### src/rtl/jk_exc_if.sv
// Target handshake between sequencing control and the JK excitation driver.
interface jk_exc_if #(
    parameter int WIDTH = 4
);
    logic             tgt_valid;
    logic             tgt_ready;
    logic [WIDTH-1:0] tgt_data;

    modport master (
        output tgt_valid,
        output tgt_data,
        input  tgt_ready
    );

    modport slave (
        input  tgt_valid,
        input  tgt_data,
        output tgt_ready
    );
endinterface

### src/rtl/jk_exc_driver.sv
// Drives a bank of JK flops toward a target word, checks readback and retries.
// Optional macro JK_TOGGLE_EXC_EN selects toggle excitation (J=K=1) for changing bits.
module jk_exc_driver #(
    parameter int WIDTH      = 4,
    parameter int SETTLE_CYC = 2,
    parameter int MAX_RETRY  = 3
) (
    input  logic             clk,
    input  logic             rst,
    jk_exc_if.slave          tgt,
    input  logic [WIDTH-1:0] q_fb,
    output logic [WIDTH-1:0] j,
    output logic [WIDTH-1:0] k,
    output logic             busy,
    output logic             done,
    output logic             err
);

    localparam int SW = (SETTLE_CYC > 1) ? $clog2(SETTLE_CYC) : 1;
    localparam logic [SW-1:0] SETTLE_LOAD = SW'(SETTLE_CYC - 1);
    localparam logic [3:0]    MAX_R       = 4'(MAX_RETRY);

    typedef enum logic [2:0] {
        S_IDLE,
        S_DRIVE,
        S_SETTLE,
        S_CHECK,
        S_ERR
    } state_t;

    state_t           state;
    logic [WIDTH-1:0] tgt_r;
    logic [3:0]       retry_cnt;
    logic [SW-1:0]    settle_cnt;
    logic             ready_r;
    logic             accept;

    assign tgt.tgt_ready = ready_r;
    assign accept        = tgt.tgt_valid & ready_r;

    // Returns {J, K} for moving the bank from q to t.
    function automatic logic [2*WIDTH-1:0] excite(input logic [WIDTH-1:0] t,
                                                  input logic [WIDTH-1:0] q);
        logic [WIDTH-1:0] jv;
        logic [WIDTH-1:0] kv;
`ifdef JK_TOGGLE_EXC_EN
        jv = t ^ q;
        kv = t ^ q;
`else
        jv = t & ~q;
        kv = ~t & q;
`endif
        return {jv, kv};
    endfunction

    function automatic logic [3:0] retry_inc(input logic [3:0] r);
        return (r >= MAX_R) ? MAX_R : r + 4'd1;
    endfunction

    // Target word is pure data: captured on accept, no reset needed.
    always_ff @(posedge clk) begin
        if (accept) begin
            tgt_r <= tgt.tgt_data;
        end
    end

    always_ff @(posedge clk) begin
        if (rst) begin
            state      <= S_IDLE;
            j          <= '0;
            k          <= '0;
            busy       <= 1'b0;
            done       <= 1'b0;
            err        <= 1'b0;
            ready_r    <= 1'b1;
            retry_cnt  <= 4'd0;
            settle_cnt <= '0;
        end else begin
            done <= 1'b0;
            j    <= '0;
            k    <= '0;
            case (state)
                S_IDLE, S_ERR: begin
                    if (accept) begin
                        state     <= S_DRIVE;
                        {j, k}    <= excite(tgt.tgt_data, q_fb);
                        retry_cnt <= 4'd0;
                        err       <= 1'b0;
                        busy      <= 1'b1;
                        ready_r   <= 1'b0;
                    end
                end
                S_DRIVE: begin
                    state      <= S_SETTLE;
                    settle_cnt <= SETTLE_LOAD;
                end
                S_SETTLE: begin
                    if (settle_cnt == '0) begin
                        state <= S_CHECK;
                    end else begin
                        settle_cnt <= settle_cnt - SW'(1);
                    end
                end
                S_CHECK: begin
                    if (q_fb == tgt_r) begin
                        state   <= S_IDLE;
                        done    <= 1'b1;
                        busy    <= 1'b0;
                        ready_r <= 1'b1;
                    end else if (retry_cnt < MAX_R) begin
                        // Re-derive from the current readback, not the original sample.
                        state     <= S_DRIVE;
                        retry_cnt <= retry_inc(retry_cnt);
                        {j, k}    <= excite(tgt_r, q_fb);
                    end else begin
                        state   <= S_ERR;
                        err     <= 1'b1;
                        busy    <= 1'b0;
                        ready_r <= 1'b1;
                    end
                end
                default: begin
                    state   <= S_IDLE;
                    busy    <= 1'b0;
                    ready_r <= 1'b1;
                end
            endcase
        end
    end

endmodule
### src/flat_wrapper.sv
// flat-port wrapper written by rule: the top's interface ports become plain ports
module jk_exc_driver_flat 
#(
    parameter int WIDTH      = 4,
    parameter int SETTLE_CYC = 2,
    parameter int MAX_RETRY  = 3
)
  (clk, rst, q_fb, j, k, busy, done, err, tgt_tgt_valid, tgt_tgt_data, tgt_tgt_ready);
  jk_exc_if #(.WIDTH(WIDTH)) tgt_i ();
  input  logic clk;
  input  logic rst;
  input  logic [WIDTH-1:0] q_fb;
  output logic [WIDTH-1:0] j;
  output logic [WIDTH-1:0] k;
  output logic busy;
  output logic done;
  output logic err;
  input wire logic [$bits(tgt_i.tgt_valid)-1:0] tgt_tgt_valid;
  input wire logic [$bits(tgt_i.tgt_data)-1:0] tgt_tgt_data;
  output wire logic [$bits(tgt_i.tgt_ready)-1:0] tgt_tgt_ready;
  assign tgt_i.tgt_valid = tgt_tgt_valid;
  assign tgt_i.tgt_data = tgt_tgt_data;
  assign tgt_tgt_ready = tgt_i.tgt_ready;
  jk_exc_driver #(.WIDTH(WIDTH), .SETTLE_CYC(SETTLE_CYC), .MAX_RETRY(MAX_RETRY)) u_core (.clk(clk), .rst(rst), .tgt(tgt_i), .q_fb(q_fb), .j(j), .k(k), .busy(busy), .done(done), .err(err));
endmodule
### config.mk
export PLATFORM = ihp-sg13g2
export DESIGN_NAME = jk_exc_driver_flat
export DESIGN_NICKNAME = d
export VERILOG_FILES = /design/src/rtl/jk_exc_if.sv /design/src/rtl/jk_exc_driver.sv /design/src/flat_wrapper.sv
export SDC_FILE = /design/constraint.sdc
export NUM_CORES = 1
export LEC_CHECK = 0
export BUFFER_PORTS_ARGS = -buffer_cell sg13g2_buf_2
export CORE_UTILIZATION = 48
export CTS_CLUSTER_DIAMETER = 40
export DETAILED_ROUTE_END_ITERATION = 10
export PLACE_DENSITY = 0.73
export SKIP_LAST_GASP = 1
export SYNTH_ARGS = -nofsm -noshare
export SYNTH_HDL_FRONTEND = slang
export SYNTH_SLANG_ARGS = --single-unit
### constraint.sdc
create_clock -name clk -period 1 [get_ports clk]
set_clock_uncertainty 0.05 [all_clocks]
set_input_delay 0.1 -clock clk [delete_from_list [all_inputs] [get_ports clk]]
set_output_delay 0.1 -clock clk [all_outputs]
set_load 0.02 [all_outputs]
; ---- After elaboration in Yosys (flattened, before gate mapping)
; Index checks and enable logic that the tools add are counted.
[classes]
eq_ne = 11
n_reduce_logical = 10
muxes = 31
bitwise_logic = 10
magnitude_cmp = 2
add_sub_neg = 2
[op_table]
columns = cell, n
row1 = $mux 4, 10
row2 = $pmux 4 s2, 3
row3 = $and 4x4->4, 4
row4 = $mux 3, 4
row5 = $not 4->4, 3
row6 = $pmux 3 s4, 1
row7 = $mux 1, 9
row8 = $reduce_and 4->1, 2
row9 = $eq 3x2->1 const B, 2
row10 = $ne 2x2->1 const B, 3
row11 = $pmux 1 s3, 2
row12 = $reduce_or 2->1, 3
row13 = $add 4x1->4 const B, 1
row14 = $eq 4x4->1, 1
row15 = $ge 4x2->1 const B, 1
row16 = $lt 4x2->1 const B, 1
row17 = $ne 2x1->1 const B, 2
row18 = $pmux 1 s2, 2
row19 = $reduce_bool 2->1, 2
row20 = $eq 3x1->1 const B, 1
row21 = $eq 3x3->1 const B, 1
row22 = $logic_not 3->1, 1
row23 = $ne 3x2->1 const B, 1
row24 = $reduce_and 3->1, 1
row25 = other kinds (4), 5
[word_totals]
inputBits = 11
regBits = 24
out_inout_bits = 12
elab_cells = 76

; ---- Logic depth before layout (Yosys ltp)
; Gate-level depths: netlist of run 1.
[logic_depth]
word_depth = 5
ltp_mapped = 5
mapped_depth_nobuf = 4

; ---- Worst setup path before layout of run 1
; Ideal clock, no wire load.
[synth_path]
path_kind = reg-to-reg
start = register u_core.ready_r, in the netlist u_core.tgt.tgt_ready
end = register u_core.retry_cnt[0]
path_slack_ps = 5
n_path_buf = 0
t_arrival_ps = 823
t_required_ps = 828
stages_incl_launch_ff = 5
setup_time_ps = 122
synth_period_minus_slack_ps = 995
cell_sequence = dfrbpq_1 -> nand2_1 -> o21ai_1 -> nor2_1 -> mux2_1
[synth_via]
elab_chain_cells = 3
[synth_rtl]
columns = element, line_no
row1 = "start, declared", jk_exc_driver.sv:35  ; logic ready_r;
row2 = "start signal, assigned", jk_exc_driver.sv:75  ; ready_r <= 1'b1;
row3 = "start signal, assigned", jk_exc_driver.sv:90  ; ready_r <= 1'b0;
row4 = "start signal, assigned", jk_exc_driver.sv:109  ; ready_r <= 1'b1;
row5 = $and 1x1->1, jk_exc_driver.sv:39  ; assign accept = tgt.tgt_valid & ready_r;
row6 = $ne 2x1->1 (no line), --
row7 = $reduce_and 4->1 (no line), --
row8 = "end signal, assigned", jk_exc_driver.sv:113  ; retry_cnt <= retry_inc(retry_cnt);
row9 = "end, declared", jk_exc_driver.sv:33  ; logic [3:0] retry_cnt;
; No other way between the ends.
; A chain may end at the register's enable or synchronous reset.

; ---- Worst setup path after layout of run 1
[layout_path]
start = register u_core.state[1]
end = register u_core.state[0]
[layout_via]
elab_chain_cells = 4
word_cells_on_any_way = 10
classes_between = 6 x eq/ne / 1 x mux / 3 x reduce/logical
[layout_rtl]
columns = element, line_no
row1 = "start, declared", jk_exc_driver.sv:31  ; state_t state;
row2 = "start signal, assigned", jk_exc_driver.sv:69  ; state <= S_IDLE;
row3 = "start signal, assigned", jk_exc_driver.sv:85  ; state <= S_DRIVE;
row4 = "start signal, assigned", jk_exc_driver.sv:94  ; state <= S_SETTLE;
row5 = $eq 3x3->1 / $logic_not 3->1 (equally long branches), jk_exc_driver.sv:82  ; case (state)
row6 = $reduce_or 2->1, jk_exc_driver.sv:82
row7 = $ne 2x1->1 (no line), --
row8 = $reduce_and 2->1 (no line), --
; Parallel ways exist; a longest one is shown, timed or not.

==> results of run 1 <==
-- logic make-up (layout without fill, tap and decap cells) --
| group | Yosys count | in the layout | synth area share |
|---|---|---|---|
| compound gates | 23 | 23 | 0.125 |
| xor+xnor | 5 | 5 | 0.0391 |
| buf+inv | 5 | 54 | 0.0244 |
| flops | 22 | 22 | 0.580 |
| mux | 5 | 5 | 0.0488 |
| other cells | 1 | 22 | 0.00391 |
| simple gates | 38 | 38 | 0.179 |
-- worst max-delay path, delay by kind of cell (launching register included) --
kind | cells | cell delay, ns
AOI/OAI and AO/OA | 2 | 0.29
DFF | 1 | 0.21
buffers and inverters | 1 | 0.10
and+or+nand+nor | 2 | 0.20
-- per-stage QoR --
step,hold WS (ns),worst slack [ns]
after global routing,0.00710,-0.0573
final,0.0236,0.00911
after global placement,0.196,0.0449
after floorplan,0.103,0.00517
after detailed placement,0.200,0.0157
after CTS,0.0105,0.00350
-- placed cells by master (no fill, tap or decap), drive strengths merged, types with 6 or more instances in the layout --
cell,instances
tiehi,22
a21oi,9
inv,6
o21ai,7
nor3,6
buf,43
nand2b,10
nor2,8
dfrbpq,22
nand2,9
-- sequential cells by signal (all words and copies together), names as in the netlist, 2 cells and up --
name / flops
u_core.k: 4
u_core.state: 3
u_core.tgt_r: 4
u_core.retry_cnt: 2
u_core.j: 4
-- report_power, final --
group	total (W)	internal [W]	switching, W
registers	0.00137	0.00132	0.0000514
clock network	0.000284	0.000106	0.000178
logic	0.000412	0.000189	0.000223
-- cell type report --
cell class | instances | area [µm²]
inverters | 4 | 21.8
multi-input cells | 71 | 737
clock inverters | 2 | 10.9
flip-flops and latches | 22 | 1090
repair buffers | 43 | 401
tie cells | 22 | 160
clock buffers | 5 | 45.4
fillers | 191 | 1280
-- layer usage --
| layer | global-route usage | share of wire |
|---|---|---|
| Metal2 | 0.163 | 0.61 |
| Metal3 | 0.0750 | 0.38 |
| Metal4 | 0 | 0.018 |
| Metal5 | 0 | 0 |
-- synthesized netlist by cell type --
| cell type | n |
|---|---|
| a21o_1 | 1 |
| a21oi_1 | 8 |
| a21oi_2 | 1 |
| a221oi_1 | 1 |
| a22oi_1 | 5 |
| buf_8 | 1 |
| dfrbpq_1 | 22 |
| inv_1 | 4 |
| mux2_1 | 5 |
| nand2_1 | 8 |
| nand2_2 | 1 |
| nand2b_1 | 10 |
| nand3b_1 | 1 |
| nand4_1 | 3 |
| nor2_1 | 7 |
| nor2_2 | 1 |
| nor3_1 | 6 |
| o21ai_1 | 7 |
| or2_2 | 1 |
| tiehi | 1 |
| xnor2_1 | 5 |
-- worst paths after layout --
| path | to | slack [ns] | cells after the start |
|---|---|---|---|
| worst max-delay path | u_core.state[0]$_SDFFE_PP0P_ | 0.009 | 5 |
| worst min-delay path | u_core.k[1]$_SDFF_PP0_ | 0.02 | 3 |
| worst max register to register | u_core.state[0]$_SDFFE_PP0P_ | 0.009 | 5 |
| worst min register to register | u_core.err$_SDFFE_PP0P_ | 0.27 | 2 |
-- repair_timing --
item,CTS,global route
hold buffers,4,1
setup buffers,0,3
setup endpoints to repair,1,11
gates resized for setup,1,7
pin swaps,0,2
hold endpoints to repair,4,1
==> results.txt, run 1 <==
hold path startpoint: q_fb[1]
crit path cell chain: nand3b_1, a21oi_2, buf_1, nand2_2, a221oi_1
endpoints failing setup: 0
P&R area growth vs syn: 32.6%
Vias per Instance: 5.13
Synth area leaders: dfrbpq_1, mux2_1, nand2b_1
crit-path max cell delay: 0.21 ns
number of max-cap violations: 0
Post-DP HPWL: 2720 µm
largest net degree at the start of global routing: 9
drt first pass iters: 4
Layout Nets: 180
Cells after Synth: 99
slowest CP cell: dfrbpq_2
Crit path required time: 1.00 ns
H-tree depth: 2
Final Util: 0.658
root buffer cell: buf_2
Crit Path Max Fanout: 4
Die Span X: 97.2 µm
Critical Path Source: u_core.state[1]$_SDFFE_PP0P_
initial antenna violation count: 0
remaining antenna violation count: 0
Min-Delay Path Class: in -> reg
Final Max Slew Viols: 0
Clock Sinks: 22
Worst-Margin Slew: 0.175 ns
pins over their fanout limit: 0
Die Y-Extent: 97.2 µm
I/O pin count: 23
YS warnings: 1
Starting Density: 0.496
Mean Syn Cell Area: 18.8 µm²
fmax: 1010 MHz
cell type with the largest total area after synthesis: dfrbpq_1
share of cells above drive strength 1: 0.243
grt total ovfl: 0
critical path arrival: 0.99 ns
fin cells: 169
maximum VDD drop: 0.00504 V
status: finished, final reports clean
DR WL Metal3: 1310 µm
power per cell area: 840 mW/mm²
total track usage: 0.0564
synthesis-stage register bit count: 22
Setup CP Type: reg -> reg
vias: 867
Setup TNS: 0 ns
global-route wire length before repair: 5610 µm
CTS buffer count: 5
sequential area share after synthesis: 0.580
Worst-Skew Late Latency: 0.20 ns
Mapped Area: 0.00186 mm²
Tcrit/Tclk final: 0.991
Final Cell Area: 0.00246 mm²
FF-to-FF Start: u_core.state[1]$_SDFFE_PP0P_
final hold vios: 0
n_taps: 0
Buffers on Ports: 22
area of the core: 0.00374 mm²
clock buffer depth: 2
final WL: 3490 µm
CTS tree: done
Metal2 WL: 2110 µm
clk slew on worst S/H paths: 0.07 ns
placed inst area: 0.00228 mm²
setup repair after global routing missed its margin: true
Metal4 Routed Length: 61 µm
Synth cell types: 21
Power, Total: 0.00207 W
CP Launch Type: flop
slew margin rel.: 0.930
Tmin final: 0.991 ns
P_leak: 91.9 nW
placed insts: 154
Die Area: 0.00945 mm²
vias in the first global route: 903
n_diodes: 0
top cell type's share of synthesized area: 0.580
drc violations: 0
iteration-0 DRC count of the detailed router: 59
CP Capture Type: flop
Placer Congestion: 0.468
Cell Rows: 16
Avg WL per Cell: 20.6 µm
(Power assumes the default switching activity.)
==> run 2: changes to the inputs <==
--- a/config.mk
+++ b/config.mk
@@ -9,7 +9,7 @@
 export CORE_UTILIZATION = 48
 export CTS_CLUSTER_DIAMETER = 40
 export DETAILED_ROUTE_END_ITERATION = 10
-export PLACE_DENSITY = 0.73
+export PLACE_DENSITY = 0.76
 export SKIP_LAST_GASP = 1
 export SYNTH_ARGS = -nofsm -noshare
 export SYNTH_HDL_FRONTEND = slang
==> results.txt, run 2 (same netlist as run 1, synthesis figures left out) <==
status: finished, final reports clean
Min-Delay Path Class: in -> reg
Layout Nets: 183
final hold vios: 0
P&R area growth vs syn: 36.0%
total track usage: 0.0520
share of cells above drive strength 1: 0.227
root buffer cell: buf_2
clock buffer depth: 2
Placer Congestion: 0.468
Crit path required time: 1.01 ns
remaining antenna violation count: 0
n_diodes: 0
worst slack, placed: 0.0484 ns
CTS buffer count: 5
area of the core: 0.00374 mm²
Post-DP HPWL: 2590 µm
grt total ovfl: 0
initial antenna violation count: 0
slew margin rel.: 0.934
number of max-cap violations: 0
iteration-0 DRC count of the detailed router: 77
critical path arrival: 0.97 ns
Die Area: 0.00945 mm²
Die Span X: 97.2 µm
final WL: 3400 µm
vias: 905
clk slew on worst S/H paths: 0.07 ns
drc violations: 0
CP Capture Type: flop
P_leak: 89.2 nW
CP Launch Type: flop
endpoints failing setup: 0
power per cell area: 823 mW/mm²
Final Max Slew Viols: 0
biggest regs: u_core.j x4, u_core.k x4, u_core.tgt_r x4
Tmin final: 0.961 ns
fmax: 1040 MHz
Starting Density: 0.496
CTS tree: done
placed inst area: 0.00228 mm²
Final Hold Slack: 0.0312 ns
Power, Total: 0.00208 W
Cell Rows: 16
Vias per Instance: 5.26
global-route wire length before repair: 5160 µm
maximum VDD drop: 0.00612 V
CP delay by family, top: simple AND/OR/NAND/NOR gates
Die Y-Extent: 97.2 µm
n_taps: 0
pins over their fanout limit: 0
setup repair after global routing missed its margin: true
Setup CP Type: reg -> reg
slowest CP cell: dfrbpq_1
crit path cell chain: nand3b_1, buf_1, a21o_1, nor3_1
Worst-Skew Late Latency: 0.20 ns
Crit Path Max Fanout: 4
crit-path max cell delay: 0.19 ns
largest net degree at the start of global routing: 9
Tcrit/Tclk final: 0.961
Layout fillers: 193
Avg WL per Cell: 19.8 µm
commonest cells after routing, fill and taps aside: buf_2, tiehi, dfrbpq_1
vias in the first global route: 885
drt first pass iters: 4
Clock Sinks: 22
Worst-Margin Slew: 0.165 ns
CP bufs+invs: 1
H-tree depth: 2
final worst setup slack: 0.0387 ns
commonest non-fill, non-tap cell in the layout: buf_2
I/O pin count: 23
Buffers on Ports: 22
Final Cell Area: 0.00253 mm²
==> run 2: worst paths after layout <==
kind                                              startpoint                        endpoint  slack, ns  depth (start not counted)
worst max-delay path            u_core.state[2]$_SDFFE_PP0P_          u_core.j[2]$_SDFF_PP0_       0.04                          4
worst min-delay path                                     rst  u_core.settle_cnt$_SDFFE_PP0P_       0.03                          2
worst max register to register  u_core.state[2]$_SDFFE_PP0P_          u_core.j[2]$_SDFF_PP0_       0.04                          4
worst min register to register       u_core.err$_SDFFE_PP0P_         u_core.err$_SDFFE_PP0P_       0.26                          2
==> run 2: layer usage <==
layer / GRT usage / wire, µm / vias up
Metal4: 0 / 86 / 0
Metal3: 0.0812 / 1430 / 19
Metal5: 0 / 0 / -
Metal1: - / - / 488
Metal2: 0.133 / 1890 / 398
==> run 2: repair_timing <==
item | 4_1_cts | 5_1_grt
endpoints found under the hold margin | 4 | 2
setup buffers | 0 | 4
gates resized for setup | 0 | 8
endpoints found under the setup margin | 0 | 12
hold buffers | 6 | 2
==> run 2: layout make-up <==
| cell class | instances | area [µm²] | share of cell area |
|---|---|---|---|
| timing repair buffer | 46 | 464 | 0.184 |
| inverter | 4 | 21.8 | 0.00861 |
| clock inverter | 2 | 10.9 | 0.00431 |
| clock buffer | 5 | 45.4 | 0.0179 |
| tie | 22 | 160 | 0.0632 |
| sequential | 22 | 1090 | 0.429 |
| multi-input combinational | 71 | 740 | 0.293 |
==> run 2: through the flow <==
stage	utilization	cells	setup TNS (ns)
2_1_floorplan	-	120	0
3_3_place_gp	0.608	153	0
3_5_place_dp	0.608	153	0
4_1_cts	0.649	166	0
5_1_grt	0.675	172	-0.239
6_report	0.675	172	0
==> run 2: where the power goes <==
group / switching (W) / internal (W) / total, W
Clock: 0.000184 / 0.000106 / 0.000290
Combinational: 0.000222 / 0.000202 / 0.000424
Sequential: 0.0000485 / 0.00132 / 0.00137
==> run 3: changes to the inputs <==
--- a/config.mk
+++ b/config.mk
@@ -9,7 +9,7 @@
 export CORE_UTILIZATION = 48
 export CTS_CLUSTER_DIAMETER = 40
 export DETAILED_ROUTE_END_ITERATION = 10
-export PLACE_DENSITY = 0.76
+export PLACE_DENSITY_LB_ADDON = 0.15
 export SKIP_LAST_GASP = 1
 export SYNTH_ARGS = -nofsm -noshare
 export SYNTH_HDL_FRONTEND = slang
==> results.txt, run 3 (same netlist as run 1, synthesis figures left out) <==
commonest cells after routing, fill and taps aside: buf_2, tiehi, dfrbpq_1
vias in the first global route: 897
clk slew on worst S/H paths: 0.07 ns
area of the core: 0.00374 mm²
final WL: 3410 µm
P_leak: 87.7 nW
fmax: 1050 MHz
Worst-Skew Late Latency: 0.21 ns
I/O pin count: 23
vias: 899
endpoints failing setup: 0
biggest regs: u_core.j x4, u_core.k x4, u_core.tgt_r x4
Power, Total: 0.00210 W
CP Launch Type: flop
power per cell area: 826 mW/mm²
Buffers on Ports: 22
Starting Density: 0.496
drc violations: 0
clock network power share: 0.141
final worst setup slack: 0.0519 ns
pins over their fanout limit: 0
worst slack, placed: 0.00578 ns
Layout Nets: 185
n_taps: 0
commonest non-fill, non-tap cell in the layout: buf_2
Sw Ratio: 0.221
share of cells above drive strength 1: 0.241
H-tree depth: 2
slew margin rel.: 0.930
CTS buffer count: 5
Setup CP Type: reg -> reg
global-route wire length before repair: 5330 µm
remaining antenna violation count: 0
Cell Rows: 16
Final Hold Slack: 0.0291 ns
NetSw: 0.000463 W
grt total ovfl: 0
Placer Congestion: 0.463
iteration-0 DRC count of the detailed router: 62
drt first pass iters: 2
Final Max Slew Viols: 0
maximum VDD drop: 0.00492 V
Vias per Instance: 5.17
number of max-cap violations: 0
P&R area growth vs syn: 36.7%
CTS tree: done
initial antenna violation count: 0
Crit path required time: 1.01 ns
clock buffer depth: 2
critical path arrival: 0.96 ns
Min-Delay Path Class: in -> reg
Die Span X: 97.2 µm
Die Area: 0.00945 mm²
Clock Sinks: 22
Crit Path Max Fanout: 2
Avg WL per Cell: 19.6 µm
total track usage: 0.0532
setup repair after global routing missed its margin: true
Die Y-Extent: 97.2 µm
Pint: 0.00163 W
Setup TNS: 0 ns
Tcrit/Tclk final: 0.948
share of power burned in registers: 0.649
largest net degree at the start of global routing: 9
CP Capture Type: flop
root buffer cell: buf_2
n_diodes: 0
status: finished, final reports clean
Tmin final: 0.948 ns
Gate power share: 0.210
final hold vios: 0
Post-DP HPWL: 2540 µm
Worst-Margin Slew: 0.176 ns
-- run 3: cell count changes in the layout (fill, tap and decap cells not counted) --
cell | previous run | this run
buf_2 | 28 | 30
buf_4 | 0 | 2
buf_1 | 14 | 13
buf_8 | 1 | 0
nor2_1 | 7 | 6
nor2_2 | 1 | 2
nor3_1 | 5 | 6
nor3_2 | 1 | 0
-- run 3: area by class of cell --
type | instances | area [µm²]
multi-input combinational | 71 | 737
sequential | 22 | 1090
fill | 193 | 1200
timing repair buffer | 48 | 481
clock inverter | 2 | 10.9
tie | 22 | 160
inverter | 4 | 21.8
clock buffer | 5 | 45.4
-- run 3: metrics by stage --
stage / cells / cell area, µm² / util
final: 174 / 2540 / 0.678
after global placement: 157 / 2310 / 0.616
after floorplan: 120 / 2010 / -
after detailed placement: 157 / 2310 / 0.616
after CTS: 169 / 2440 / 0.653
after global routing: 174 / 2540 / 0.678
-- run 3: final timing paths --
path | start | endpoint | slack [ns] | cells past startpoint
max | u_core.state[2]$_SDFFE_PP0P_ | u_core.state[0]$_SDFFE_PP0P_ | 0.05 | 5
min | rst | u_core.settle_cnt$_SDFFE_PP0P_ | 0.03 | 2
max reg2reg | u_core.state[2]$_SDFFE_PP0P_ | u_core.state[0]$_SDFFE_PP0P_ | 0.05 | 5
min reg2reg | u_core.err$_SDFFE_PP0P_ | u_core.err$_SDFFE_PP0P_ | 0.27 | 2
-- run 3: power by group through the flow --
stage | combinational [W] | clock, W | sequential [W]
2_1_floorplan | 0.000252 | 0 | 0.00139
3_3_place_gp | 0.000397 | 0 | 0.00137
3_5_place_dp | 0.000401 | 0 | 0.00137
4_1_cts | 0.000419 | 0.000303 | 0.00135
5_1_grt | 0.000481 | 0.000344 | 0.00137
6_report | 0.000440 | 0.000297 | 0.00136
-- run 3: repair_timing --
action / 4_1_cts / 5_1_grt
endpoints found under the hold margin: 4 / 4
gates cloned: 0 / 0
pin swaps: 1 / 3
setup buffers: 1 / 1
setup endpoints to repair: 5 / 14
resized for setup: 0 / 8
hold buffers: 4 / 4
-- run 3: layer usage --
metal	vias up	wire length [µm]	track usage
Metal1	490	-	-
Metal2	397	1970	0.142
Metal3	12	1410	0.0793
Metal4	0	34	0
Metal5	-	0	0
-- run 3: critical path, stage by stage (launching register included) --
cell and delay, ns:
dfrbpq_1 0.19, nand3b_1 0.15, a21oi_2 0.10, buf_2 0.10, nand2_2 0.06, a221oi_1 0.15
